## src/rtl/laplace_pkg.sv

```systemverilog
// Shared constants for the streaming 3x3 Laplacian edge filter.
package laplace_pkg;

  localparam int PIXEL_W_DEF    = 8;
  localparam int LINE_WIDTH_DEF = 512;
  // 8*255 = 2040 needs 12 bits signed to hold +/-2040
  localparam int ACC_W          = 12;
  localparam int CENTRE_WEIGHT  = 8;
  localparam int SAT_MAX        = 255;

endpackage

```

## src/rtl/laplace_kernel.sv

```systemverilog
// Combinational 8-neighbour Laplacian: |8*C - sum(neighbours)| saturated to the pixel range.
module laplace_kernel
  import laplace_pkg::*;
#(
  parameter int PIXEL_W = PIXEL_W_DEF
) (
  input  logic [PIXEL_W-1:0] i_p00,
  input  logic [PIXEL_W-1:0] i_p01,
  input  logic [PIXEL_W-1:0] i_p02,
  input  logic [PIXEL_W-1:0] i_p10,
  input  logic [PIXEL_W-1:0] i_p11,
  input  logic [PIXEL_W-1:0] i_p12,
  input  logic [PIXEL_W-1:0] i_p20,
  input  logic [PIXEL_W-1:0] i_p21,
  input  logic [PIXEL_W-1:0] i_p22,
  output logic [PIXEL_W-1:0] o_mag
);

  // Wider pixels need 4 extra bits over the pixel width for the 8x centre term plus sign
  localparam int AW = (PIXEL_W + 4 > ACC_W) ? PIXEL_W + 4 : ACC_W;
  localparam logic [AW-1:0] W_SAT = (PIXEL_W == PIXEL_W_DEF) ? AW'(SAT_MAX)
                                                              : AW'((2 ** PIXEL_W) - 1);

  logic [AW-1:0] w_centre;
  logic [AW-1:0] w_neigh;
  logic [AW-1:0] w_lap;
  logic [AW-1:0] w_abs;

  assign w_centre = AW'(i_p11) * AW'(CENTRE_WEIGHT);
  assign w_neigh  = AW'(i_p00) + AW'(i_p01) + AW'(i_p02)
                  + AW'(i_p10)              + AW'(i_p12)
                  + AW'(i_p20) + AW'(i_p21) + AW'(i_p22);

  // Two's-complement difference; the top bit is the sign
  assign w_lap = w_centre - w_neigh;
  assign w_abs = w_lap[AW-1] ? (~w_lap + AW'(1)) : w_lap;
  assign o_mag = (w_abs > W_SAT) ? W_SAT[PIXEL_W-1:0] : w_abs[PIXEL_W-1:0];

endmodule

```

## src/rtl/laplace_window_filter.sv

```systemverilog
// Streaming 3x3 Laplacian: 3-column sliding window, column counter and a one-deep
// output register with pass-through on drain.
module laplace_window_filter
  import laplace_pkg::*;
#(
  parameter int PIXEL_W    = PIXEL_W_DEF,
  parameter int LINE_WIDTH = LINE_WIDTH_DEF
) (
  input  logic               i_clk,
  input  logic               i_rst,
  input  logic [PIXEL_W-1:0] i_pixel_1,
  input  logic [PIXEL_W-1:0] i_pixel_2,
  input  logic [PIXEL_W-1:0] i_pixel_3,
  input  logic               i_pixel_valid,
  output logic               o_pixel_ack,
  output logic               o_pixel_valid,
  input  logic               i_pixel_ack,
  output logic [PIXEL_W-1:0] o_pixel
);

  localparam int CNT_W = (LINE_WIDTH > 2) ? $clog2(LINE_WIDTH) : 2;
  localparam logic [CNT_W-1:0] CNT_LAST = CNT_W'(LINE_WIDTH - 1);

  // Each column is packed [0]=top, [1]=middle, [2]=bottom
  logic [2:0][PIXEL_W-1:0] r_col0;
  logic [2:0][PIXEL_W-1:0] r_col1;
  logic [2:0][PIXEL_W-1:0] r_col2;
  logic [CNT_W-1:0]        r_col_cnt;
  logic                    r_valid;
  logic [PIXEL_W-1:0]      r_pixel;

  logic                    w_accept;
  logic [2:0][PIXEL_W-1:0] w_new;
  logic [2:0][PIXEL_W-1:0] w_nxt0;
  logic [2:0][PIXEL_W-1:0] w_nxt1;
  logic [2:0][PIXEL_W-1:0] w_nxt2;
  logic [PIXEL_W-1:0]      w_kernel;
  logic                    w_border;

  assign o_pixel_ack   = !r_valid || i_pixel_ack;
  assign o_pixel_valid = r_valid;
  assign o_pixel       = r_pixel;

  assign w_accept = i_pixel_valid && o_pixel_ack;
  assign w_new    = {i_pixel_3, i_pixel_2, i_pixel_1};

  // Next-state window feeds both the registers and the kernel, so the result
  // already includes the column being accepted.
  assign w_nxt0 = w_accept ? r_col1 : r_col0;
  assign w_nxt1 = w_accept ? r_col2 : r_col1;
  assign w_nxt2 = w_accept ? w_new  : r_col2;

  assign w_border = (r_col_cnt < CNT_W'(2));

  laplace_kernel #(
    .PIXEL_W (PIXEL_W)
  ) u_kernel (
    .i_p00 (w_nxt0[0]),
    .i_p01 (w_nxt1[0]),
    .i_p02 (w_nxt2[0]),
    .i_p10 (w_nxt0[1]),
    .i_p11 (w_nxt1[1]),
    .i_p12 (w_nxt2[1]),
    .i_p20 (w_nxt0[2]),
    .i_p21 (w_nxt1[2]),
    .i_p22 (w_nxt2[2]),
    .o_mag (w_kernel)
  );

  always_ff @(posedge i_clk) begin
    if (!i_rst) begin
      r_col0    <= '0;
      r_col1    <= '0;
      r_col2    <= '0;
      r_col_cnt <= '0;
      r_valid   <= 1'b0;
      r_pixel   <= '0;
    end else begin
      r_col0 <= w_nxt0;
      r_col1 <= w_nxt1;
      r_col2 <= w_nxt2;
      if (w_accept) begin
        r_col_cnt <= (r_col_cnt == CNT_LAST) ? '0 : r_col_cnt + CNT_W'(1);
        r_pixel   <= w_border ? '0 : w_kernel;
        r_valid   <= 1'b1;
      end else if (i_pixel_ack) begin
        r_valid <= 1'b0;
      end
    end
  end

endmodule

```

## config.mk

```make
export PLATFORM = asap7
export DESIGN_NAME = laplace_window_filter
export DESIGN_NICKNAME = d
export VERILOG_FILES = /design/src/rtl/laplace_pkg.sv /design/src/rtl/laplace_kernel.sv /design/src/rtl/laplace_window_filter.sv
export SDC_FILE = /design/constraint.sdc
export NUM_CORES = 1
export LEC_CHECK = 0
export ABC_AREA = 1
export BUFFER_PORTS_ARGS = -buffer_cell BUFx2_ASAP7_75t_R
export CORE_MARGIN = 1.2
export CORE_UTILIZATION = 55
export CORNER = BC
export CTS_CLUSTER_SIZE = 24
export DETAILED_ROUTE_END_ITERATION = 16
export PLACE_DENSITY_LB_ADDON = 0.1
export SLEW_MARGIN = 20
export SYNTH_ARGS = -nofsm -noshare
export SYNTH_HDL_FRONTEND = slang
export SYNTH_HIERARCHICAL = 1
export SYNTH_MINIMUM_KEEP_SIZE = 0
export SYNTH_SLANG_ARGS = --single-unit
```

## constraint.sdc

```tcl
# times in ps, capacitances in fF
create_clock -name i_clk -period 1080 [get_ports i_clk]
set_input_delay 324 -clock i_clk [delete_from_list [all_inputs] [get_ports i_clk]]
set_output_delay 324 -clock i_clk [all_outputs]
set_load 1 [all_outputs]
```

==> results.tsv <==
metric	value	unit
outcome	finished clean	
hold path depth	2	
GR Layer Usage M4	1.64	%
gpl congestion	0.537	
# DRC	0	
drt first pass iters	3	
pre-CTS setup slack	-7.51	ps
number of buffers created by CTS	9	
Clock Sinks	90	
Worst path most repeated cell	FAx1	
WL final	1.39	mm
Slew headroom	49.4	%
crit path max fanout	44	
Avg Cell Area, Syn	0.125	um2
leakage power	69.2	nW
GR peak layer	M3	
share of cells above drive strength 1	37.6	%
vias in the first global route	5471	
Critical Path Start Type	primary input	
io pins	38	
post-synthesis net count	838	
ANT cells	0	
post-CTS sizing	0	
Syn Std Cell Area	95.3	um2
# rows	48	
1st-iter DRT viols	115	
Area Overhead vs Synth	5.08	%
RSZ-0062 raised after global routing	no	
clk root buf	BUFx4	
crit share post-route	95.8	%
fin cells	888	
Seq/Total Area, Yosys	27.5	%
Avg WL per Cell	1.57	um
Yosys reg bits	90	
Yosys top cell area share	27.5	%
ranking of synthesized cells by area	DFFHQNx1, FAx1, AO21x2	
final setup vio count	0	
Slowest-stage cell, CP	FAx1	
slew of the pin with the lowest slew margin	162	ps
number of max-cap violations	0	
Core Area	169	um2
f_max	966	MHz
HP Class	reg -> reg	
CTS Hold Bufs	0	
Die X	15.6	um
Data required, critical path	1117	ps
via-per-instance ratio	6.13	
final hold vios	0	
I/O Buffers	37	
critical path endpoint category	flip-flop	
fin. max-slew vios	0	
Hold WS	45.6	ps
final setup margin	44.9	ps
Antenna Nets Post-Route	0	
largest net degree at the start of global routing	63	
Cells after Synth	762	
Setup Total Neg Slack	0	ps
HPWL after DPL	1.11	mm
Arr. time, crit path	1072	ps
largest stage delay on the critical path	76	ps
Layout Nets	864	
Die H	15.6	um
Max Root-Sink Buffers	2	
# H-tree levels	3	
Setup Buffers After CTS	0	
Yosys cell types	32	
minimum clock period after layout	1035	ps
Clock Skew	3.12	ps
Filler cells	930	
Post-Place Cells	873	
Starting Density	56.3	%
Synth Warn #	33	
Pwr Density	7090	nW/um2
Worst-Skew Late Latency	49	ps
Worst VDD drop	3100	uV
die area	242	um2
first-pass GRT wire length	2.41	mm
largest area contributor in the netlist	DFFHQNx1	
total congestion overflow	0	
Clk pin slew, worst setup/hold paths	21	ps
CTS tree	built	
Total GRT Usage	7.50	%
M3 GRT Util	16.1	%
r2r worst-path depth	30	
vias	5446	
critical path class	in -> reg	
GR M2 Demand/Resource	16.0	%
## logic make-up (layout without fill, tap and decap cells)
| logic type | after synthesis | in the layout | synth area share [%] |
|---|---|---|---|
| and+or+nand+nor | 269 | 269 | 29.1 |
| buffers and inverters | 173 | 203 | 10.4 |
| AOI/OAI and AO/OA | 142 | 142 | 16.0 |
| DFF | 90 | 90 | 27.5 |
| adders and majority gates | 49 | 49 | 10.4 |
| xor gates and xnor gates | 39 | 39 | 6.57 |
## metrics by stage
| stage | cell area, um2 | utilization, % | total power [W] |
|---|---|---|---|
| 2_1_floorplan | 95.3 | - | 0.000596 |
| 3_3_place_gp | 97.9 | 57.8 | 0.000617 |
| 3_5_place_dp | 97.9 | 57.8 | 0.000621 |
| 4_1_cts | 100 | 59.1 | 0.000715 |
| 5_1_grt | 100 | 59.1 | 0.000737 |
| 6_report | 100 | 59.1 | 0.000710 |
## cells in the mapped netlist (all sizes together)
cell type	n
AO221	2
XOR2	26
NAND3	16
OA211	1
AND3	4
AO21	87
NOR2	85
MAJ	1
INV	144
AOI211	1
OA21	3
BUF	29
AND2	113
AOI21	21
OAI21	24
OAI22	1
XNOR2	13
AOI22	2
OR3	1
DFFHQN	90
FA	48
NOR3	6
NAND2	44
## layer usage
layer / routed length [um] / vias up
M1: - / 2251
M2: 551 / 3012
M3: 728 / 147
M4: 66 / 36
M5: 45 / 0
M6: 0 / 0
M7: 0 / -
## placed cells by master, fill, tap and decap left out, types with 5 or more instances in the layout
cell type / Yosys / routed
AND2x2: 81 / 81
INVx1: 142 / 142
NAND2x1: 41 / 41
XNOR2x2: 13 / 13
AO21x2: 70 / 70
NAND3x1: 14 / 14
XOR2x2: 26 / 26
BUFx4: 0 / 9
NOR2x2: 5 / 5
BUFx2: 13 / 38
AOI21x1: 21 / 21
AND2x4: 32 / 32
AO21x1: 17 / 17
OAI21x1: 24 / 24
NOR2x1: 80 / 80
FAx1: 48 / 48
DFFHQNx1: 90 / 90
BUFx3: 5 / 6
NOR3x1: 6 / 6
## area by class of cell
cell class,instances,area [um2],share of cell area [%]
sequential,90,26.2,26.2
multi-input combinational,499,59.1,59.1
clock buffer,14,2.13,2.13
timing repair buffer,44,3.37,3.36
tap,96,2.80,2.80
inverter,144,6.33,6.32
clock inverter,1,0.117,0.117
## power breakdown
group / switching [W] / internal [W] / total [W]
sequential: 0.00000300 / 0.000131 / 0.000134
combinational: 0.000268 / 0.000210 / 0.000478
clock: 0.0000445 / 0.0000529 / 0.0000974
## critical path, delay by kind of cell
family | cells | cell delay [ps]
fa+ha+maj | 5 | 257
compound gates | 9 | 163
simple gates | 8 | 143
buf+inv | 7 | 110
xor+xnor | 2 | 64
## state kept, by name (all words and copies together) (netlist names)
register and cells:
r_col0 24, r_col1 24, o_pixel 8, o_pixel_valid 1, r_col_cnt 9, r_col2 24
## final timing paths
kind                              start                      end  slack, ps
min             o_pixel[5]$_SDFFE_PN0P_  o_pixel[5]$_SDFFE_PN0P_         46
max                       i_pixel_valid  o_pixel[6]$_SDFFE_PN0P_         45
max reg2reg  o_pixel_valid$_SDFFE_PN0P_  o_pixel[6]$_SDFFE_PN0P_        285
min reg2reg     o_pixel[5]$_SDFFE_PN0P_  o_pixel[5]$_SDFFE_PN0P_         46
(Power assumes the default switching activity.)
